Note: the PDK is modified. The flow below ran on IHP SG13G2 with a modified .lib file, in which the cells' delays, pin capacitances and power were randomly rescaled. The results are therefore not those of the original IHP SG13G2. The other PDK files (.lef, .gds, wire RC) are unchanged.

==> src/rtl/gt_event_detector_if.sv <==
// ============================================================================
//  Module      : gt_event_detector_if
//  Description : Sample/qualify bus between the greater-than comparator side
//                and the gt_event_detector qualifier.
//  Revision    : 1.0 - initial release
// ============================================================================
`default_nettype none

interface gt_event_detector_if #(
    parameter int EVENT_CNT_WIDTH = 8
) ();
    logic                       i_valid;
    logic                       i_A_greater_than_B;
    logic                       i_clear_count;
    logic                       o_active;
    logic                       o_rise;
    logic                       o_fall;
    logic [EVENT_CNT_WIDTH-1:0] o_event_count;

    // Producer side: drives samples and clear, observes qualified results
    modport master (
        output i_valid,
        output i_A_greater_than_B,
        output i_clear_count,
        input  o_active,
        input  o_rise,
        input  o_fall,
        input  o_event_count
    );

    // Qualifier side
    modport slave (
        input  i_valid,
        input  i_A_greater_than_B,
        input  i_clear_count,
        output o_active,
        output o_rise,
        output o_fall,
        output o_event_count
    );
endinterface

`default_nettype wire

==> src/rtl/gt_event_detector.sv <==
// ============================================================================
//  Module      : gt_event_detector
//  Description : Hysteresis qualifier for the A>B comparator result. Enters
//                ACTIVE after ASSERT_COUNT consecutive true samples, leaves
//                after DEASSERT_COUNT consecutive false samples, and reports
//                registered rise/fall pulses plus a saturating rise count.
//  Revision    : 1.0 - initial release
// ============================================================================
`default_nettype none

module gt_event_detector #(
    parameter int ASSERT_COUNT    = 3,
    parameter int DEASSERT_COUNT  = 2,
    parameter int EVENT_CNT_WIDTH = 8
) (
    input  wire logic          i_clk,
    input  wire logic          i_rst,
    gt_event_detector_if.slave bus
);

    typedef enum logic [1:0] {
        ST_IDLE      = 2'd0,
        ST_ARMING    = 2'd1,
        ST_ACTIVE    = 2'd2,
        ST_RELEASING = 2'd3
    } state_t;

    localparam logic [7:0]                 c_assert_cnt   = 8'(ASSERT_COUNT);
    localparam logic [7:0]                 c_deassert_cnt = 8'(DEASSERT_COUNT);
    localparam logic [EVENT_CNT_WIDTH-1:0] c_cnt_one      = EVENT_CNT_WIDTH'(1);
    localparam logic [EVENT_CNT_WIDTH-1:0] c_cnt_max      = '1;

    state_t                     r_state;
    state_t                     w_state_next;
    logic [7:0]                 r_run;
    logic [7:0]                 w_run_next;
    logic [7:0]                 w_run_inc;
    logic                       w_rise_next;
    logic                       w_fall_next;
    logic                       w_active_next;
    logic                       r_active;
    logic                       r_rise;
    logic                       r_fall;
    logic [EVENT_CNT_WIDTH-1:0] r_count;

    assign w_run_inc = r_run + 8'd1;

    // Next-state, run counter and edge-pulse decode; invalid edges hold everything
    always_comb begin
        w_state_next = r_state;
        w_run_next   = r_run;
        w_rise_next  = 1'b0;
        w_fall_next  = 1'b0;
        if (bus.i_valid) begin
            case (r_state)
                ST_IDLE: begin
                    if (bus.i_A_greater_than_B) begin
                        if (c_assert_cnt == 8'd1) begin
                            w_state_next = ST_ACTIVE;
                            w_rise_next  = 1'b1;
                        end else begin
                            w_state_next = ST_ARMING;
                            w_run_next   = 8'd1;
                        end
                    end
                end
                ST_ARMING: begin
                    if (bus.i_A_greater_than_B) begin
                        if (w_run_inc == c_assert_cnt) begin
                            w_state_next = ST_ACTIVE;
                            w_rise_next  = 1'b1;
                            w_run_next   = 8'd0;
                        end else begin
                            w_run_next   = w_run_inc;
                        end
                    end else begin
                        w_state_next = ST_IDLE;
                        w_run_next   = 8'd0;
                    end
                end
                ST_ACTIVE: begin
                    if (!bus.i_A_greater_than_B) begin
                        if (c_deassert_cnt == 8'd1) begin
                            w_state_next = ST_IDLE;
                            w_fall_next  = 1'b1;
                        end else begin
                            w_state_next = ST_RELEASING;
                            w_run_next   = 8'd1;
                        end
                    end
                end
                ST_RELEASING: begin
                    if (!bus.i_A_greater_than_B) begin
                        if (w_run_inc == c_deassert_cnt) begin
                            w_state_next = ST_IDLE;
                            w_fall_next  = 1'b1;
                            w_run_next   = 8'd0;
                        end else begin
                            w_run_next   = w_run_inc;
                        end
                    end else begin
                        w_state_next = ST_ACTIVE;
                        w_run_next   = 8'd0;
                    end
                end
                default: begin
                    w_state_next = ST_IDLE;
                    w_run_next   = 8'd0;
                end
            endcase
        end
        w_active_next = (w_state_next == ST_ACTIVE) || (w_state_next == ST_RELEASING);
    end

    // State, run counter and registered outputs; reset discards any partial run
    always_ff @(posedge i_clk or posedge i_rst) begin
        if (i_rst) begin
            r_state  <= ST_IDLE;
            r_run    <= 8'd0;
            r_active <= 1'b0;
            r_rise   <= 1'b0;
            r_fall   <= 1'b0;
        end else begin
            r_state  <= w_state_next;
            r_run    <= w_run_next;
            r_active <= w_active_next;
            r_rise   <= w_rise_next;
            r_fall   <= w_fall_next;
        end
    end

    // Saturating rise counter; a clear coinciding with a rise leaves a count of one
    always_ff @(posedge i_clk or posedge i_rst) begin
        if (i_rst) begin
            r_count <= '0;
        end else if (bus.i_clear_count) begin
            r_count <= w_rise_next ? c_cnt_one : '0;
        end else if (w_rise_next && (r_count != c_cnt_max)) begin
            r_count <= r_count + c_cnt_one;
        end
    end

    assign bus.o_active      = r_active;
    assign bus.o_rise        = r_rise;
    assign bus.o_fall        = r_fall;
    assign bus.o_event_count = r_count;

endmodule

`default_nettype wire

==> src/flat_wrapper.sv <==
// flat-port wrapper written by rule: the top's interface ports become plain ports
module gt_event_detector_flat 
#(
    parameter int ASSERT_COUNT    = 3,
    parameter int DEASSERT_COUNT  = 2,
    parameter int EVENT_CNT_WIDTH = 8
)
  (i_clk, i_rst, bus_i_valid, bus_i_A_greater_than_B, bus_i_clear_count, bus_o_active, bus_o_rise, bus_o_fall, bus_o_event_count);
  gt_event_detector_if #(.EVENT_CNT_WIDTH(EVENT_CNT_WIDTH)) bus_i ();
  input  wire logic i_clk;
  input  wire logic i_rst;
  input wire logic [$bits(bus_i.i_valid)-1:0] bus_i_valid;
  input wire logic [$bits(bus_i.i_A_greater_than_B)-1:0] bus_i_A_greater_than_B;
  input wire logic [$bits(bus_i.i_clear_count)-1:0] bus_i_clear_count;
  output wire logic [$bits(bus_i.o_active)-1:0] bus_o_active;
  output wire logic [$bits(bus_i.o_rise)-1:0] bus_o_rise;
  output wire logic [$bits(bus_i.o_fall)-1:0] bus_o_fall;
  output wire logic [$bits(bus_i.o_event_count)-1:0] bus_o_event_count;
  assign bus_i.i_valid = bus_i_valid;
  assign bus_i.i_A_greater_than_B = bus_i_A_greater_than_B;
  assign bus_i.i_clear_count = bus_i_clear_count;
  assign bus_o_active = bus_i.o_active;
  assign bus_o_rise = bus_i.o_rise;
  assign bus_o_fall = bus_i.o_fall;
  assign bus_o_event_count = bus_i.o_event_count;
  gt_event_detector #(.ASSERT_COUNT(ASSERT_COUNT), .DEASSERT_COUNT(DEASSERT_COUNT), .EVENT_CNT_WIDTH(EVENT_CNT_WIDTH)) u_core (.i_clk(i_clk), .i_rst(i_rst), .bus(bus_i));
endmodule
==> config.mk <==
export PLATFORM = ihp-sg13g2
export DESIGN_NAME = gt_event_detector_flat
export DESIGN_NICKNAME = d
export VERILOG_FILES = /design/src/rtl/gt_event_detector_if.sv /design/src/rtl/gt_event_detector.sv /design/src/flat_wrapper.sv
export SDC_FILE = /design/constraint.sdc
export NUM_CORES = 1
export LEC_CHECK = 0
export ABC_CLOCK_PERIOD_IN_PS = 2100
export BUFFER_PORTS_ARGS = -buffer_cell sg13g2_buf_4
export CAP_MARGIN = 20
export CORE_UTILIZATION = 50
export CTS_CLUSTER_SIZE = 5
export DETAILED_ROUTE_END_ITERATION = 6
export LIB_FILES = /design/modified/sg13g2_stdcell_typ_1p20V_25C.lib
export PLACE_DENSITY = 0.84
export SETUP_SLACK_MARGIN = 0.15
export SLEW_MARGIN = 15
export SYNTH_ARGS = -nofsm -noshare
export SYNTH_HDL_FRONTEND = slang
export SYNTH_SLANG_ARGS = --single-unit
==> constraint.sdc <==
create_clock -name i_clk -period 2.1 [get_ports i_clk]
set_clock_uncertainty 0.15 [all_clocks]
set_input_delay 0.42 -clock i_clk [delete_from_list [all_inputs] [get_ports i_clk]]
set_output_delay 0.42 -clock i_clk [all_outputs]
set_load 0.005 [all_outputs]
==> ihp-sg13g2_excerpts/config.mk <==
# Some lines of ihp-sg13g2/config.mk
# A value set with ?= is a default, which the design's own settings replace.
export DONT_USE_CELLS += \
sg13g2_lgcp_1 \
sg13g2_sighold \
sg13g2_slgcp_1 \
sg13g2_dfrbp_2
export MIN_ROUTING_LAYER    ?= Metal2
export MAX_ROUTING_LAYER    ?= Metal5
==> ihp-sg13g2_excerpts/tech.lef <==
# Some lines of ihp-sg13g2/lef/sg13g2_tech.lef
LAYER Metal2
  TYPE ROUTING ;
  DIRECTION VERTICAL ;
  PITCH 0.48 ;
  WIDTH 0.20 ;
END Metal2
LAYER Metal3
  TYPE ROUTING ;
  DIRECTION HORIZONTAL ;
  PITCH 0.42 ;
  WIDTH 0.20 ;
END Metal3
LAYER Metal4
  TYPE ROUTING ;
  DIRECTION VERTICAL ;
  PITCH 0.48 ;
  WIDTH 0.20 ;
END Metal4
LAYER Metal5
  TYPE ROUTING ;
  DIRECTION HORIZONTAL ;
  PITCH 0.42 ;
  WIDTH 0.20 ;
END Metal5
# Some lines of ihp-sg13g2/lef/sg13g2_stdcell.lef
SITE CoreSite
  CLASS CORE ;
  SIZE 0.48 BY 3.78 ;
END CoreSite
==> ihp-sg13g2_excerpts/setRC.tcl <==
# Some lines of ihp-sg13g2/setRC.tcl
# Resistance in kohm and capacitance in pF, per um of wire. Final timing uses extracted values instead.
set_layer_rc -layer Metal2 -resistance 2.53519E-03 -capacitance 1.69121E-04
set_layer_rc -layer Metal3 -resistance 1.54329E-03 -capacitance 1.82832E-04
set_layer_rc -layer Metal4 -resistance 6.31424E-04 -capacitance 1.66454E-04
set_layer_rc -layer Metal5 -resistance 6.84051E-04 -capacitance 8.57431E-05
set_wire_rc -signal -resistance 2.07259E-03 -capacitance 1.73072E-04
set_wire_rc -clock -resistance 2.48603E-03 -capacitance 1.44812E-04
==> ihp-sg13g2_excerpts/modified/cells.lib <==
/* modified .lib (not the original values) */
/* Excerpt of the modified library that the flow read. It holds, for a selection of cell families,
   the type with the most instances after synthesis (run 1). It also covers part of the worst setup
   path after synthesis (run 1). Some of that path's arcs have their delay table, with only the
   index points near the path's slews and loads. Where several tables fit an arc's edges, the
   slowest sets its delay; tables that set no delay on this path are left out. Further tables are
   examples, with their first few index points only. Other cells, attributes and tables are omitted.
   */
/* /design/modified/sg13g2_stdcell_typ_1p20V_25C.lib (modified) */
library (sg13g2_stdcell_typ_1p20V_25C) {
  delay_model : table_lookup;
  capacitive_load_unit (1,pf);
  leakage_power_unit : "1pW";
  time_unit : "1ns";
  voltage_unit : "1V";
  input_threshold_pct_fall : 50;
  input_threshold_pct_rise : 50;
  nom_voltage : 1.2;
  output_threshold_pct_fall : 50;
  output_threshold_pct_rise : 50;
  slew_lower_threshold_pct_fall : 20;
  slew_lower_threshold_pct_rise : 20;
  slew_upper_threshold_pct_fall : 80;
  slew_upper_threshold_pct_rise : 80;
  power_lut_template (POWER_7x7ds1) {
    variable_1 : input_transition_time;
    variable_2 : total_output_net_capacitance;
  }
  lu_table_template (TIMING_DELAY_7x7ds1) {
    variable_1 : input_net_transition;
    variable_2 : total_output_net_capacitance;
  }
  power_lut_template (passive_POWER_7x1ds1) {
    variable_1 : input_transition_time;
  }
  cell (sg13g2_a21o_1) {
    area : 12.7008;
    cell_leakage_power : 64.9014;
    pin (X) {
      direction : "output";
      function : "((A1*A2)+B1)";
      timing () {
        related_pin : "A1";
        timing_sense : positive_unate;
        timing_type : combinational;
        cell_rise (TIMING_DELAY_7x7ds1) {
          index_1 ("0.0186, 0.0966");
          index_2 ("0.001, 0.0234, 0.039");
          values ( \
            "0.0993455, 0.186296, 0.240432", \
            "0.143471, 0.230575, 0.284685" \
          );
        }
      }
      internal_power () {
        related_pin : "B1";
        rise_power (POWER_7x7ds1) {
          index_1 ("0.0186, 0.0966");
          index_2 ("0.001, 0.0234, 0.039");
          values ( \
            "0.00669391, 0.00713961, 0.00714115", \
            "0.00631258, 0.00669085, 0.00683446" \
          );
        }
      }
    }
    pin (A1) {
      direction : "input";
      capacitance : 0.00271758;
    }
    pin (A2) {
      direction : "input";
      capacitance : 0.00280734;
    }
    pin (B1) {
      direction : "input";
      capacitance : 0.00263163;
    }
  }
  cell (sg13g2_and4_1) {
    area : 14.5152;
    cell_leakage_power : 80.5118;
    pin (X) {
      direction : "output";
      function : "(A*B*C*D)";
      timing () {
        related_pin : "A";
        timing_sense : positive_unate;
        timing_type : combinational;
        cell_rise (TIMING_DELAY_7x7ds1) {
          index_1 ("0.0186, 0.0966");
          index_2 ("0.001, 0.0234, 0.039");
          values ( \
            "0.174088, 0.300874, 0.370594", \
            "0.220106, 0.347942, 0.417537" \
          );
        }
      }
    }
    pin (A) {
      direction : "input";
      capacitance : 0.00251196;
    }
    pin (B) {
      direction : "input";
      capacitance : 0.00264554;
    }
    pin (C) {
      direction : "input";
      capacitance : 0.00264066;
    }
    pin (D) {
      direction : "input";
      capacitance : 0.0026491;
    }
  }
  cell (sg13g2_buf_4) {
    area : 14.5152;
    cell_leakage_power : 236.148;
    pin (X) {
      direction : "output";
      function : "A";
      timing () {
        related_pin : "A";
        timing_sense : positive_unate;
        timing_type : combinational;
        cell_fall (TIMING_DELAY_7x7ds1) {
          index_1 ("0.0186, 0.0966");
          index_2 ("0.001, 0.0936");
          values ( \
            "0.0936669, 0.189969", \
            "0.149768, 0.247583" \
          );
        }
      }
    }
    pin (A) {
      direction : "input";
      capacitance : 0.00329491;
    }
  }
  cell (sg13g2_dfrbpq_1) {
    area : 48.9888;
    cell_leakage_power : 382.887;
    pin (Q) {
      direction : "output";
      function : "IQ";
      timing () {
        related_pin : "CLK";
        timing_sense : non_unate;
        timing_type : rising_edge;
        cell_fall (TIMING_DELAY_7x7ds1) {
          index_1 ("0.0186, 0.0966, 0.174");
          index_2 ("0.001, 0.0234");
          values ( \
            "0.24377, 0.330406", \
            "0.303193, 0.390028", \
            "0.34314, 0.429929" \
          );
        }
      }
    }
    pin (CLK) {
      direction : "input";
      capacitance : 0.00213265;
      internal_power () {
        rise_power (passive_POWER_7x1ds1) {
          index_1 ("0.0186, 0.0966");
          values ( \
            "0.0122619, 0.0118332" \
          );
        }
      }
    }
    pin (D) {
      direction : "input";
      capacitance : 0.00109311;
    }
    pin (RESET_B) {
      direction : "input";
      capacitance : 0.00391673;
    }
    ff (IQ,IQN) {
      clear : "RESET_B'";
      clocked_on : "CLK";
      next_state : "D";
    }
  }
  cell (sg13g2_inv_1) {
    area : 5.4432;
    cell_leakage_power : 32.1316;
    pin (Y) {
      direction : "output";
      function : "!(A)";
      timing () {
        related_pin : "A";
        timing_sense : negative_unate;
        timing_type : combinational;
        cell_rise (TIMING_DELAY_7x7ds1) {
          index_1 ("0.0186, 0.0966");
          index_2 ("0.001, 0.0234");
          values ( \
            "0.0170687, 0.0704644", \
            "0.0330617, 0.105725" \
          );
        }
      }
    }
    pin (A) {
      direction : "input";
      capacitance : 0.00232263;
    }
  }
  cell (sg13g2_mux2_1) {
    area : 18.144;
    cell_leakage_power : 145.34;
    pin (X) {
      direction : "output";
      function : "(!S*A0)+(S*A1)";
      timing () {
        related_pin : "S";
        timing_sense : negative_unate;
        timing_type : combinational;
        when : "(A0 * !A1)";
        cell_fall (TIMING_DELAY_7x7ds1) {
          index_1 ("0.0186, 0.0966, 0.174, 0.3294");
          index_2 ("0.001, 0.0234");
          values ( \
            "0.192664, 0.284511", \
            "0.239069, 0.330816", \
            "0.26864, 0.360223", \
            "0.311057, 0.402771" \
          );
        }
      }
      internal_power () {
        related_pin : "S";
        rise_power (POWER_7x7ds1) {
          index_1 ("0.0186, 0.0966, 0.174");
          index_2 ("0.001, 0.0234, 0.039");
          values ( \
            "0.008986, 0.0093628, 0.00939002", \
            "0.00889558, 0.00925326, 0.00931108", \
            "0.00886469, 0.00915228, 0.00921327" \
          );
        }
      }
    }
    pin (A0) {
      direction : "input";
      capacitance : 0.00283616;
    }
    pin (A1) {
      direction : "input";
      capacitance : 0.0029423;
    }
    pin (S) {
      direction : "input";
      capacitance : 0.00515132;
    }
  }
  cell (sg13g2_nand2_1) {
    area : 7.2576;
    cell_leakage_power : 51.1847;
    pin (Y) {
      direction : "output";
      function : "!(A*B)";
    }
    pin (A) {
      direction : "input";
      capacitance : 0.00242418;
    }
    pin (B) {
      direction : "input";
      capacitance : 0.00250162;
    }
  }
  cell (sg13g2_nand4_1) {
    area : 10.8864;
    pin (Y) {
      direction : "output";
      function : "!(A*B*C*D)";
      timing () {
        related_pin : "C";
        timing_sense : negative_unate;
        timing_type : combinational;
        cell_fall (TIMING_DELAY_7x7ds1) {
          index_1 ("0.0966, 0.174, 0.3294");
          index_2 ("0.001, 0.0234");
          values ( \
            "0.0912108, 0.249779", \
            "0.106804, 0.272458", \
            "0.129836, 0.313192" \
          );
        }
      }
    }
    pin (A) {
      direction : "input";
      capacitance : 0.00241167;
    }
    pin (B) {
      direction : "input";
      capacitance : 0.00252869;
    }
    pin (C) {
      direction : "input";
      capacitance : 0.00254442;
    }
    pin (D) {
      direction : "input";
      capacitance : 0.00251945;
    }
  }
  cell (sg13g2_nor2_1) {
    area : 7.2576;
    cell_leakage_power : 60.5342;
    pin (Y) {
      direction : "output";
      function : "!(A+B)";
    }
    pin (A) {
      direction : "input";
      capacitance : 0.00252376;
    }
    pin (B) {
      direction : "input";
      capacitance : 0.00242282;
    }
  }
  cell (sg13g2_nor4_2) {
    area : 21.7728;
    pin (Y) {
      direction : "output";
      function : "!(A+B+C+D)";
      timing () {
        related_pin : "B";
        timing_sense : negative_unate;
        timing_type : combinational;
        cell_rise (TIMING_DELAY_7x7ds1) {
          index_1 ("0.0966, 0.174");
          index_2 ("0.001, 0.0468, 0.078");
          values ( \
            "0.192387, 0.595546, 0.865475", \
            "0.216495, 0.626547, 0.897047" \
          );
        }
      }
    }
    pin (A) {
      direction : "input";
      capacitance : 0.00477987;
    }
    pin (B) {
      direction : "input";
      capacitance : 0.00474524;
    }
    pin (C) {
      direction : "input";
      capacitance : 0.00470781;
    }
    pin (D) {
      direction : "input";
      capacitance : 0.0045932;
    }
  }
  cell (sg13g2_o21ai_1) {
    area : 9.072;
    cell_leakage_power : 70.9184;
    pin (Y) {
      direction : "output";
      function : "!((A1+A2)*B1)";
      timing () {
        related_pin : "A1";
        timing_sense : negative_unate;
        timing_type : combinational;
        cell_rise (TIMING_DELAY_7x7ds1) {
          index_1 ("0.0186, 0.0966");
          index_2 ("0.001, 0.0234, 0.039");
          values ( \
            "0.0641678, 0.214682, 0.317745", \
            "0.0915344, 0.245791, 0.349125" \
          );
        }
      }
    }
    pin (A1) {
      direction : "input";
      capacitance : 0.0030344;
    }
    pin (A2) {
      direction : "input";
      capacitance : 0.00300654;
    }
    pin (B1) {
      direction : "input";
      capacitance : 0.00288867;
    }
  }
  cell (sg13g2_or2_1) {
    area : 9.072;
    cell_leakage_power : 66.6391;
    pin (X) {
      direction : "output";
      function : "(A+B)";
      timing () {
        related_pin : "A";
        timing_sense : positive_unate;
        timing_type : combinational;
        cell_rise (TIMING_DELAY_7x7ds1) {
          index_1 ("0.0186, 0.0966");
          index_2 ("0.001, 0.0234, 0.039");
          values ( \
            "0.052421, 0.113777, 0.15417", \
            "0.0869833, 0.148826, 0.189268" \
          );
        }
      }
    }
    pin (A) {
      direction : "input";
      capacitance : 0.00249344;
    }
    pin (B) {
      direction : "input";
      capacitance : 0.00232009;
    }
  }
  cell (sg13g2_xor2_1) {
    area : 14.5152;
    cell_leakage_power : 136.765;
    pin (X) {
      direction : "output";
      function : "(A^B)";
      timing () {
        related_pin : "A";
        timing_sense : non_unate;
        timing_type : combinational;
        cell_rise (TIMING_DELAY_7x7ds1) {
          index_1 ("0.0186, 0.0966");
          index_2 ("0.001, 0.0234");
          values ( \
            "0.0587262, 0.190667", \
            "0.0873396, 0.223767" \
          );
        }
      }
    }
    pin (A) {
      direction : "input";
      capacitance : 0.00436641;
    }
    pin (B) {
      direction : "input";
      capacitance : 0.00390306;
    }
  }
}
# results with the modified .lib
Yosys cells after proc, flatten, opt, wreduce, memory -nomap -nowiden
Index checks and enable logic that the tools add are counted.
Cells by class
  $add $sub $neg: 2
  mux-type cells: 26
  eq/ne operators: 10
  reductions and logical operators: 5
Operators with widths (number)
  two-way mux 8 bit: 8
  one-hot mux 8 bit (4 select lines): 1
  adder 8 x 1 -> 8 bit, second input constant: 2
  equality test 8 x 2 -> 1 bit, second input constant: 2
  two-way mux 2 bit: 7
  two-way mux 1 bit: 9
  equality test 2 bit, second input constant: 4
  != test 8 bit, second input constant: 1
  one-hot mux 2 bit (4 select lines): 1
  != test 2 bit, second input constant: 2
  AND reduction 3 bit: 1
  equality test 2 x 1 -> 1 bit, second input constant: 1
  zero test 2 bit: 1
  nonzero test 2 bit: 1
  logical AND 1 bit: 1
  logical OR 1 bit: 1
Word-level totals
  flip-flop bits (word level): 21
  output and inout port bits: 11
  word-level logic and storage cells: 49

Depth between registers and ports, before layout
Gate-level depths: netlist (run 1).
  depth in word-level cells: 9
  mapped depth: 5
  gate-level depth less buffers: 4

Worst setup path after synthesis (run 1)
OpenSTA, ideal clock, no wires.
  kind: register -> register
  start: register u_core.r_run[4]
  end: register u_core.r_count[2], in the netlist u_core.bus.o_event_count[2]
  path buffers: 1
  arrival: 1.379 ns
  required time: 1.751 ns
  stages on the path, launching flop included: 6
  slack: 0.371 ns
  setup time: 0.199 ns
  path through: dfrbpq_1 > nor4_2 > nand4_1 > buf_4 > nor4_2 > mux2_1
Between the ends
  word-level cells in the longest chain between the ends: 8
RTL lines
  start: declaration: RTL line gt_event_detector.sv:35  | logic [7:0] r_run;
  start signal: assignment: RTL line gt_event_detector.sv:125  | r_run <= w_run_next;
  adder 8 x 1 -> 8 bit: RTL line gt_event_detector.sv:46  | assign w_run_inc = r_run + 8'd1;
  equality test 8 x 2 -> 1 bit: RTL line gt_event_detector.sv:69  | if (w_run_inc == c_assert_cnt) begin
  two-way mux 1 bit: RTL line gt_event_detector.sv:69
  two-way mux 1 bit: RTL line gt_event_detector.sv:68  | if (bus.i_A_greater_than_B) begin
  two-way mux 1 bit: RTL line gt_event_detector.sv:55  | case (r_state)
  two-way mux 1 bit: RTL line gt_event_detector.sv:54  | if (bus.i_valid) begin
  logical AND 1 bit: RTL line gt_event_detector.sv:138  | end else if (w_rise_next && (r_count != c_cnt_max)) begin
  nonzero test 2 bit (no source line)
  end signal: assignment: RTL line gt_event_detector.sv:137  | r_count <= w_rise_next ? c_cnt_one : '0;
  end signal: assignment: RTL line gt_event_detector.sv:139  | r_count <= r_count + c_cnt_one;
  end: declaration: RTL line gt_event_detector.sv:44  | logic [EVENT_CNT_WIDTH-1:0] r_count;
No other way between the ends.
A chain may end at the register's enable or synchronous reset.

Worst setup path in the final report (run 1)
  start: register u_core.r_run[4]
  end: register u_core.r_count[3], in the netlist u_core.bus.o_event_count[3]
Same word-level chain as after synthesis.

Cells and area after synthesis (run 1), for the excerpt's cell types
Cells by type
  dfrbpq_1: number 20, area of all instances 979.8 um^2
  nand2_1: number 12, area of all instances 87.1 um^2
  nor2_1: number 10, area of all instances 72.6 um^2
  a21o_1: number 9, area of all instances 114.3 um^2
  o21ai_1: number 7, area of all instances 63.5 um^2
  inv_1: number 7, area of all instances 38.1 um^2
  mux2_1: number 6, area of all instances 108.9 um^2
  nor4_2: number 5, area of all instances 108.9 um^2
  nand4_1: number 5, area of all instances 54.4 um^2
  and4_1: number 3, area of all instances 43.5 um^2
  buf_4: number 2, area of all instances 29.0 um^2
  xor2_1: number 2, area of all instances 29.0 um^2
  or2_1: number 2, area of all instances 18.1 um^2
  types not in the excerpt (13): number 40, area of all instances 395.4 um^2
  all cells: number 130, area of all instances 2142.7 um^2

Worst setup path after synthesis (run 1), arc by arc
OpenSTA, ideal clock, no wires.
Launch
  kind: register -> register
  clock arrival at the launching flip-flop: 0.0000 ns
Arcs
  dfrbpq_1: timing arc CLK -> Q, edges rise -> fall, input transition 0.0000 ns, load capacitance 0.0177 pF, arc delay 0.2941 ns, output arrival 0.2941 ns
  nor4_2: timing arc B -> Y, edges fall -> rise, input transition 0.0984 ns, load capacitance 0.0130 pF, arc delay 0.2987 ns, output arrival 0.5928 ns
  nand4_1: timing arc C -> Y, edges rise -> fall, input transition 0.2533 ns, load capacitance 0.0032 pF, arc delay 0.1354 ns, output arrival 0.7282 ns
  buf_4: timing arc A -> X, edges fall -> fall, input transition 0.0820 ns, load capacitance 0.0272 pF, arc delay 0.1670 ns, output arrival 0.8951 ns
  nor4_2: timing arc A -> Y, edges fall -> rise, input transition 0.0560 ns, load capacitance 0.0052 pF, arc delay 0.2170 ns, output arrival 1.1121 ns
  mux2_1: timing arc S -> X, edges rise -> fall, input transition 0.1694 ns, load capacitance 0.0011 pF, arc delay 0.2673 ns, output arrival 1.3794 ns
End of the path
  arrival: 1.3794 ns
  required time: 1.7509 ns
  slack: 0.3715 ns

# results with the modified .lib
==> results.json, run 1 <==
{
  "overflow_left_after_global_routing": 0,
  "antenna_left": 0,
  "tapcell.inserted": 0,
  "grt_setup_unrepaired": "no",
  "n_antenna_cell": 0,
  "worstReg2RegStart": "u_core.r_run[4]",
  "swShare_pct": 16.26,
  "hold_path_depth": 2,
  "critical_path_class": "flop to flop",
  "fin_setup_tns_ns": 0,
  "final_cell_mix": "20 x sg13g2_dfrbpq_1, 15 x sg13g2_buf_4, 12 x sg13g2_nand2_1, 10 x sg13g2_nor2_1",
  "place.detailed.hpwl_um": 2813,
  "area_growth_pct": 14.06,
  "arrival_ns": 1.81,
  "p_int_uw": 653.1,
  "first_global_vias": 1062,
  "worst_setup_path_startpoint": "u_core.r_run[4]",
  "clock_latency_ns": 0.31,
  "route.detailed.wl_per_inst_um": 23.61,
  "outcome": "finished, final reports clean",
  "clock_tree.root_cell": "sg13g2_buf_2",
  "drt-vias-per-instance": 6.787,
  "peak_supply_drop_uv": 2780,
  "layout_worst_path_cycle_share_pct": 87.89,
  "finalCriticalPeriod_ns": 1.846,
  "yosys.area_share.xor_xnor_pct": 2.032,
  "synth_comb_area_leader": "simple AND/OR/NAND/NOR gates",
  "timing.reg2reg.setup_slack_ns": 0.25,
  "port_buffers": 15,
  "total_power_uw": 779.9,
  "max_freq_ghz": 0.5418,
  "finalSetupViolations": 0,
  "row_count": 16,
  "max_cap_violations": 0,
  "dr.first_iter.drc_count": 108,
  "regToRegEndpoint": "u_core.bus.o_event_count[3]",
  "cts-htree-levels": 2,
  "grtUsageTotal_pct": 5.647,
  "multiplexer_share_of_the_synthesized_area_pct": 5.081,
  "die_x_um": 100.5,
  "finish.net_count": 162,
  "grt_first_pass_wirelength_um": 6177,
  "final_max_slew_viol_count": 0,
  "detail_route.first_pass.iterations": 4,
  "hp-class": "primary input to flop",
  "hold_end": "u_core.bus.o_event_count[7]",
  "mostFrequentLayoutCell": "sg13g2_dfrbpq_1",
  "synth_simple_gate_area_share_pct": 31.84,
  "p_seq_share_pct": 76.7,
  "cell_count_after_synthesis": 130,
  "crit_path_end_kind": "flop",
  "inserted_clock_buffers": 5,
  "ys_seq_area_share_pct": 45.73,
  "ioPinCount": 16,
  "floorplan.die.height_um": 100.5,
  "leakagePower_nw": 64.92,
  "rd_place_congestion": 0.4413,
  "layout-drive-gt1-share_pct": 17.42,
  "critPathMaxFanout": 7,
  "max_slew.worst_pin.slew_ns": 0.3319,
  "post_synth.cell_area_avg_um2": 16.48,
  "total_wire_length_after_detailed_routing_um": 3659,
  "grt_start_max_net_pins": 9,
  "ys_seq_elements": 20,
  "number_of_max_fanout_violations_in_the_final_report": 0,
  "timing_hold_violations_final": 0,
  "synthesis.area_um2": 2143,
  "ys_dominant_reg_cell": "sg13g2_dfrbpq_1",
  "synthesis.nets": 135,
  "floorplan.die_area_um2": 10090,
  "yosysWarnings": 1,
  "worstPathRequired_ns": 2.06,
  "cts.path.max_buffers": 2,
  "clkPwrFrac_pct": 12.8,
  "fp.coreArea_um2": 3919,
  "worstSetupStartpointType": "flop",
  "synth_cell_types": 26,
  "grt_antenna_before_repair": 0,
  "hold_start": "bus_i_clear_count",
  "ctsResizeCount": 0,
  "timing.max_slew.rel_slack_pct": 86.76,
  "ctsHoldBuffers": 0,
  "synth-compound-area-share_pct": 11.85,
  "detailroute.via_count": 1052,
  "switching_power_uw": 126.8,
  "clock_tree_from_tritoncts": "built",
  "cts.reportedPaths.clkPinSlew_ns": 0.07,
  "cts_sinks": 20,
  "rr_worst_depth": 5,
  "power.density_nw_per_um2": 319.1,
  "p_comb_share_pct": 10.5,
  "floorplan.initialDensity_pct": 54.68,
  "drc_errors": 0
}
-- registers in the layout (all words and copies together), names as in the netlist --
register / flops
u_core.bus.o_active: 1
u_core.bus.o_event_count: 8
u_core.bus.o_fall: 1
u_core.bus.o_rise: 1
u_core.r_run: 8
u_core.r_state: 1
-- worst max-delay path, cell delays in order, from the launching register on --
cell and delay, ns:
sg13g2_dfrbpq_1 0.37, sg13g2_nor4_2 0.25, sg13g2_nand4_1 0.18, sg13g2_buf_8 0.20
sg13g2_nor4_2 0.24, sg13g2_mux2_1 0.28
-- cells by family after synthesis --
kind of cell	after synthesis
AO/OA/AOI/OAI	23
XOR/XNOR	3
buffers and inverters	10
flip-flops	20
multiplexers	6
AND/OR/NAND/NOR	68
-- routing by layer --
metal	track usage, %	routed length, um	vias up
Metal5	0	0	-
Metal2	15.39	2059	480
Metal3	7.988	1484	36
Metal4	0.1484	116	0
Metal1	-	-	536
-- power by group through the flow --
stage	Clock, mW	Sequential, mW	Combinational [mW]
after floorplan	0	0.608	0.0585
after global placement	0	0.611	0.0741
after detailed placement	0	0.611	0.0772
after CTS	0.103	0.598	0.0774
after global routing	0.118	0.598	0.0933
final	0.0998	0.598	0.0821
-- layout make-up --
type,instances,area [um2]
Timing Repair Buffer,23,292.1
Inverter,7,38.10
Sequential cell,20,979.8
Fill cell,206,1475
Multi-Input combinational cell,100,1089
Clock buffer,5,45.36
-- cell usage after synthesis, drive strengths merged (4+ instances only) --
cell,instances,area [um2]
inv,7,38.10
nor2b,7,63.50
a22oi,4,43.39
nand2,12,87.09
a21o,9,114.3
nor4,6,119.8
o21ai,7,63.50
nor3,7,63.50
mux2,6,108.9
nand4,5,54.43
dfrbpq,20,979.8
nand3,9,81.65
nor2,10,72.58
-- worst max path at each step --
stage / slack [ns] / cells after the start / endpoint
6_report: 0.25 / 5 / u_core.bus.o_event_count[3]
5_1_grt: 0.15 / 5 / u_core.bus.o_event_count[3]
4_1_cts: 0.19 / 4 / u_core.bus.o_event_count[3]
3_5_place_dp: 0.20 / 4 / u_core.bus.o_event_count[3]
3_3_place_gp: 0.28 / 4 / u_core.bus.o_event_count[3]
2_1_floorplan: 0.37 / 5 / u_core.bus.o_event_count[2]
-- through the flow --
step | cell area [um2] | hold WS, ns | worst slack (ns) | util (%) | cells
2_1_floorplan | 2143 | 0.2400 | 0.3715 | - | 130
3_3_place_gp | 2375 | 0.2730 | 0.2760 | 60.60 | 149
3_5_place_dp | 2375 | 0.2885 | 0.2037 | 60.60 | 149
4_1_cts | 2420 | 0.1757 | 0.1854 | 61.76 | 154
5_1_grt | 2444 | 0.1531 | 0.1538 | 62.36 | 155
6_report | 2444 | 0.1870 | 0.2543 | 62.36 | 155
-- repair_timing --
action	CTS	global route
setup buffers	0	1
setup endpoints to repair	0	5
hold endpoints to repair	0	0
Note: power is estimated with default switching activity, not from simulation.
==> inputs of run 2 (changes only) <==
- ABC_CLOCK_PERIOD_IN_PS: 2100 -> 2000
- clock period: 2.1 -> 2 ns (I/O delays scaled with it)
# results with the modified .lib
==> run 2 against run 1 <==
Effect of this change:
- cell area is 1.8% higher
- first-iteration DRC count is 33% higher
- total power is 5.5% higher
- critical path type unchanged
- critical endpoint is now u_core.bus.o_event_count[4]
==> results.json, run 2 (same netlist as run 1, synthesis figures left out) <==
{
  "grt_first_pass_wirelength_um": 6206,
  "routed-wl-metal3_um": 1500,
  "tapcell.inserted": 0,
  "power.density_nw_per_um2": 330.8,
  "switching_power_uw": 136.0,
  "detail_route.first_pass.iterations": 4,
  "grtUsageTotal_pct": 5.723,
  "final_max_slew_viol_count": 0,
  "clock_latency_ns": 0.30,
  "max_slew.worst_pin.slew_ns": 0.3601,
  "cts.path.max_buffers": 2,
  "p_int_uw": 686.9,
  "p_seq_share_pct": 76.2,
  "fin_setup_tns_ns": 0,
  "cts-htree-levels": 2,
  "overflow_left_after_global_routing": 0,
  "detailroute.via_count": 1090,
  "finalCriticalPeriod_ns": 1.785,
  "number_of_max_fanout_violations_in_the_final_report": 0,
  "critPathMaxFanout": 6,
  "cts.reportedPaths.clkPinSlew_ns": 0.08,
  "ioPinCount": 16,
  "critical_path_class": "flop to flop",
  "layout_worst_path_cycle_share_pct": 89.25,
  "floorplan.initialDensity_pct": 54.68,
  "finish.net_count": 166,
  "layout-drive-gt1-share_pct": 20.75,
  "leakagePower_nw": 65.59,
  "floorplan.die_area_um2": 10090,
  "clock_tree.root_cell": "sg13g2_buf_2",
  "cts_sinks": 20,
  "worstReg2RegStart": "u_core.r_run[4]",
  "metal2_length_um": 1990,
  "grt_setup_unrepaired": "yes",
  "max_cap_violations": 0,
  "timing.final.ws_setup_ns": 0.2151,
  "multi_input_comb_area_um2": 1096,
  "antenna_left": 0,
  "grt_start_max_net_pins": 9,
  "first_global_vias": 1016,
  "row_count": 16,
  "swShare_pct": 16.52,
  "worstSetupStartpointType": "flop",
  "rd_place_congestion": 0.4405,
  "route.detailed.wl_per_inst_um": 24.02,
  "clkPwrFrac_pct": 13.3,
  "max_freq_ghz": 0.5603,
  "drc_errors": 0,
  "n_antenna_cell": 0,
  "mostFrequentLayoutCell": "sg13g2_dfrbpq_1",
  "timing_hold_violations_final": 0,
  "floorplan.die.height_um": 100.5,
  "metal4_wirelength_um": 328,
  "total_wire_length_after_detailed_routing_um": 3819,
  "hp-class": "primary input to flop",
  "drt-vias-per-instance": 6.855,
  "placedCellCount": 149,
  "grt_antenna_before_repair": 0,
  "area_growth_pct": 16.09,
  "preCtsSetupSlack_ns": 0.1039,
  "port_buffers": 15,
  "clock_tree_from_tritoncts": "built",
  "arrival_ns": 1.74,
  "hold_start": "bus_i_clear_count",
  "timing.max_slew.rel_slack_pct": 85.64,
  "final_cell_mix": "17 x sg13g2_dfrbpq_1, 15 x sg13g2_buf_4, 12 x sg13g2_nand2_1, 10 x sg13g2_buf_1",
  "crit_path_end_kind": "flop",
  "dr.first_iter.drc_count": 144,
  "inserted_clock_buffers": 5,
  "ff_latch_area_um2": 985.2,
  "worstPathRequired_ns": 1.96,
  "fp.coreArea_um2": 3919,
  "p_comb_share_pct": 10.5,
  "layout.filler_cells": 195,
  "finalSetupViolations": 0,
  "die_x_um": 100.5,
  "worst_setup_path_startpoint": "u_core.r_run[4]",
  "place.detailed.hpwl_um": 2828,
  "peak_supply_drop_uv": 4368,
  "finalNonFillerCells": 159,
  "outcome": "finished, final reports clean"
}
-- run 2: path summary, 6_finish.rpt --
| path | to | slack (ns) | depth (start not counted) |
|---|---|---|---|
| worst max register to register | u_core.bus.o_event_count[4] | 0.22 | 5 |
| worst min-delay path | u_core.bus.o_event_count[7] | 0.17 | 2 |
| min in group asynchronous | u_core.r_run[1] | 0.34 | 2 |
| max in group asynchronous | u_core.bus.o_event_count[6] | 0.90 | 3 |
| worst min register to register | u_core.bus.o_event_count[7] | 0.31 | 2 |
| worst max-delay path | u_core.bus.o_event_count[4] | 0.22 | 5 |
-- run 2: metal layers --
metal   global-route usage, %  share of wire (%)  up-vias
Metal1                      -                  -      544
Metal3                  8.063                 39       62
Metal5                      0                  0        -
Metal4                0.04948                8.6        0
Metal2                  15.73                 52      484
-- run 2: final cells by class --
class                   count  area share (%)
flip-flops and latches     20           39.61
multi-input cells         100           44.06
inverters                   7           1.532
repair buffers             27           12.98
clock buffers               5           1.823
-- run 2: repair_timing --
action / in CTS / in global routing
gates cloned: 0 / 0
gates resized for setup: 0 / 6
setup endpoints to repair: 5 / 8
setup buffers: 2 / 3
hold buffers: 0 / 0
pin swaps: 1 / 1
-- run 2: power groups by stage --
stage | sequential, mW | combinational (mW) | clock [mW]
global placement | 0.641 | 0.0780 | 0
detailed placement | 0.641 | 0.0804 | 0
global route | 0.627 | 0.0976 | 0.129
CTS | 0.626 | 0.0847 | 0.114
finish | 0.627 | 0.0865 | 0.109
floorplan | 0.638 | 0.0615 | 0
-- run 2: worst max-delay path: stages (launching register included) --
cell and delay (ns):
sg13g2_dfrbpq_2 0.35, sg13g2_nor4_2 0.23, sg13g2_nand4_1 0.17, sg13g2_buf_8 0.19, sg13g2_nor4_2 0.23, sg13g2_mux2_1 0.28
-- run 2: per-stage QoR --
stage               util, %  hold slack [ns]  power [mW]  cell area, um2
floorplan                 -           0.2400      0.6996            2143
global placement      60.60           0.2703      0.7193            2375
detailed placement    60.60           0.2930      0.7213            2375
CTS                   62.55           0.1518      0.8250            2451
global route          63.47           0.1187      0.8538            2488
finish                63.47           0.1678      0.8229            2488
==> inputs of run 3 (changes only) <==
- ABC_AREA: unset -> 1
# results with the modified .lib
==> run 3 against run 2 <==
Effect of this change:
- highest routed layer unchanged
- flip-flop and latch count is the same
- final cell count up 23%
- non-clock buffer count down 8
- global-route usage fell by 0.29 points
- routed wire length down 7.0%
- cell area shrank 1.7%
- first-iteration DRC count down 35%
==> results.json, run 3 <==
{
  "timing.final.ws_setup_ns": 0.3095,
  "n_antenna_cell": 0,
  "total_wire_length_after_detailed_routing_um": 3552,
  "hp-class": "primary input to flop",
  "cell_count_after_synthesis": 172,
  "clock_tree.root_cell": "sg13g2_buf_2",
  "ctsHoldBuffers": 0,
  "clock_tree_from_tritoncts": "built",
  "tapcell.inserted": 0,
  "fp.coreArea_um2": 4195,
  "outcome": "finished, final reports clean",
  "cts.reportedPaths.clkPinSlew_ns": 0.09,
  "overflow_left_after_global_routing": 0,
  "grt_start_max_net_pins": 9,
  "layout_worst_path_cycle_share_pct": 84.53,
  "post_synth.cell_area_avg_um2": 12.54,
  "row_count": 17,
  "final_cell_mix": "55 x sg13g2_nand2_1, 32 x sg13g2_inv_1, 20 x sg13g2_nand3_1, 18 x sg13g2_dfrbpq_1, 16 x sg13g2_nand2b_1",
  "ioPinCount": 16,
  "cts.path.max_buffers": 2,
  "detail_route.first_pass.iterations": 4,
  "fin_setup_tns_ns": 0,
  "final_max_slew_viol_count": 0,
  "finalSetupViolations": 0,
  "floorplan.die_area_um2": 10140,
  "clock_latency_ns": 0.29,
  "detailroute.via_count": 1106,
  "ys_seq_elements": 20,
  "synthesis.area_um2": 2157,
  "max_slew.worst_pin.slew_ns": 0.3120,
  "peak_supply_drop_uv": 4699,
  "cts_sinks": 20,
  "inserted_clock_buffers": 5,
  "number_of_max_fanout_violations_in_the_final_report": 0,
  "grt_first_pass_wirelength_um": 5904,
  "synth_cell_types": 13,
  "timing_hold_violations_final": 0,
  "area_growth_pct": 13.37,
  "power.density_nw_per_um2": 406.7,
  "rd_place_congestion": 0.4644,
  "max_cap_violations": 0,
  "place.detailed.hpwl_um": 2844,
  "finalCriticalPeriod_ns": 1.691,
  "preCtsSetupSlack_ns": 0.3836,
  "arrival_ns": 1.65,
  "ys_dominant_reg_cell": "sg13g2_dfrbpq_1",
  "grt_antenna_before_repair": 0,
  "critPathMaxFanout": 8,
  "worstSetupStartpointType": "flop",
  "synth_top_cells_by_area": "sg13g2_dfrbpq_1 45%, sg13g2_nand2_1 19%, sg13g2_nand3_1 8.4%",
  "timing.max_slew.rel_slack_pct": 87.56,
  "grtUsageTotal_pct": 5.428,
  "first_global_vias": 1038,
  "mostFrequentLayoutCell": "sg13g2_nand2_1",
  "commonest_cells_post_synth": "55 x sg13g2_nand2_1, 32 x sg13g2_inv_1, 20 x sg13g2_dfrbpq_1, 20 x sg13g2_nand3_1, 16 x sg13g2_nand2b_1",
  "max_freq_ghz": 0.5915,
  "grt_setup_unrepaired": "no",
  "critical_path_class": "flop to flop",
  "yosysWarnings": 1,
  "synthesis.nets": 177,
  "ys_seq_area_share_pct": 45.42,
  "hold_slack_ns": 0.1445,
  "worstPathRequired_ns": 1.96,
  "port_buffers": 15,
  "floorplan.die.height_um": 100.7,
  "crit_path_end_kind": "flop",
  "layout-drive-gt1-share_pct": 15.38,
  "cts-htree-levels": 2,
  "route.detailed.wl_per_inst_um": 18.22,
  "cell_with_the_most_instances_after_synthesis": "sg13g2_nand2_1",
  "antenna_left": 0,
  "leakagePower_nw": 74.56,
  "synth_area_leader_cell": "sg13g2_dfrbpq_1",
  "finish.net_count": 202,
  "floorplan.initialDensity_pct": 51.43,
  "dr.first_iter.drc_count": 93,
  "die_x_um": 100.7,
  "drc_errors": 0,
  "synthDominantCellAreaShare_pct": 45.42,
  "drt-vias-per-instance": 5.672
}
run 3: routing by layer:
layer / track usage [%] / routed length, um
Metal5: 0 / 0
Metal4: 0 / 132
Metal3: 7.357 / 1440
Metal2: 15.40 / 1978
run 3: timing repair:
action,4_1_cts,5_1_grt
endpoints found under the setup margin,0,6
setup buffers,0,1
gates resized for setup,0,2
run 3: cell families after synthesis:
kind of cell           synth area share (%)
AND/OR/NAND/NOR                       38.44
XOR/XNOR                              1.346
flip-flops                            45.42
buffers and inverters                 9.756
AO/OA/AOI/OAI                         5.046
run 3: power breakdown:
| part | switching [mW] | internal [mW] |
|---|---|---|
| clock network | 0.0719 | 0.0354 |
| registers | 0.0327 | 0.664 |
| logic | 0.123 | 0.0673 |
run 3: worst paths after layout:
| check | startpoint | endpoint | slack, ns | depth (start not counted) |
|---|---|---|---|---|
| worst max register to register | u_core.r_run[0] | u_core.bus.o_event_count[1] | 0.31 | 12 |
| max in group asynchronous | i_rst | u_core.bus.o_event_count[1] | 0.88 | 3 |
| min in group asynchronous | i_rst | u_core.r_state[0] | 0.36 | 2 |
| worst max-delay path | u_core.r_run[0] | u_core.bus.o_event_count[1] | 0.31 | 12 |
| worst min register to register | u_core.r_run[7] | u_core.r_run[7] | 0.29 | 2 |
| worst min-delay path | bus_i_clear_count | u_core.bus.o_event_count[0] | 0.14 | 3 |
run 3: area by class of cell:
| class | count | area [um2] |
|---|---|---|
| Fill cell | 242 | 1749 |
| Sequential cell | 20 | 983.4 |
| Multi-Input combinational cell | 115 | 967.1 |
| Timing Repair Buffer | 19 | 246.8 |
| Inverter | 36 | 203.2 |
| Clock buffer | 5 | 45.36 |
run 3: metrics by stage:
| stage | instances | area [um2] | total power [mW] | util (%) |
|---|---|---|---|---|
| after floorplan | 172 | 2157 | 0.8303 | - |
| after global placement | 189 | 2390 | 0.8812 | 56.96 |
| after detailed placement | 189 | 2390 | 0.8958 | 56.96 |
| after CTS | 194 | 2435 | 0.9935 | 58.05 |
| after global routing | 195 | 2446 | 1.051 | 58.30 |
| final | 195 | 2446 | 0.9947 | 58.30 |
run 3: worst max-delay path, cell delays in order (launching register included):
cell and delay [ns]:
sg13g2_dfrbpq_1 0.38, sg13g2_nand3_1 0.13, sg13g2_inv_2 0.04, sg13g2_nand3_1 0.10, sg13g2_xor2_1 0.12, sg13g2_nand3_1 0.10
sg13g2_inv_2 0.04, sg13g2_nand4_1 0.14, sg13g2_inv_2 0.06, sg13g2_nand2_2 0.09, sg13g2_nand2_2 0.07, sg13g2_nand2b_1 0.06
sg13g2_nand2_1 0.03
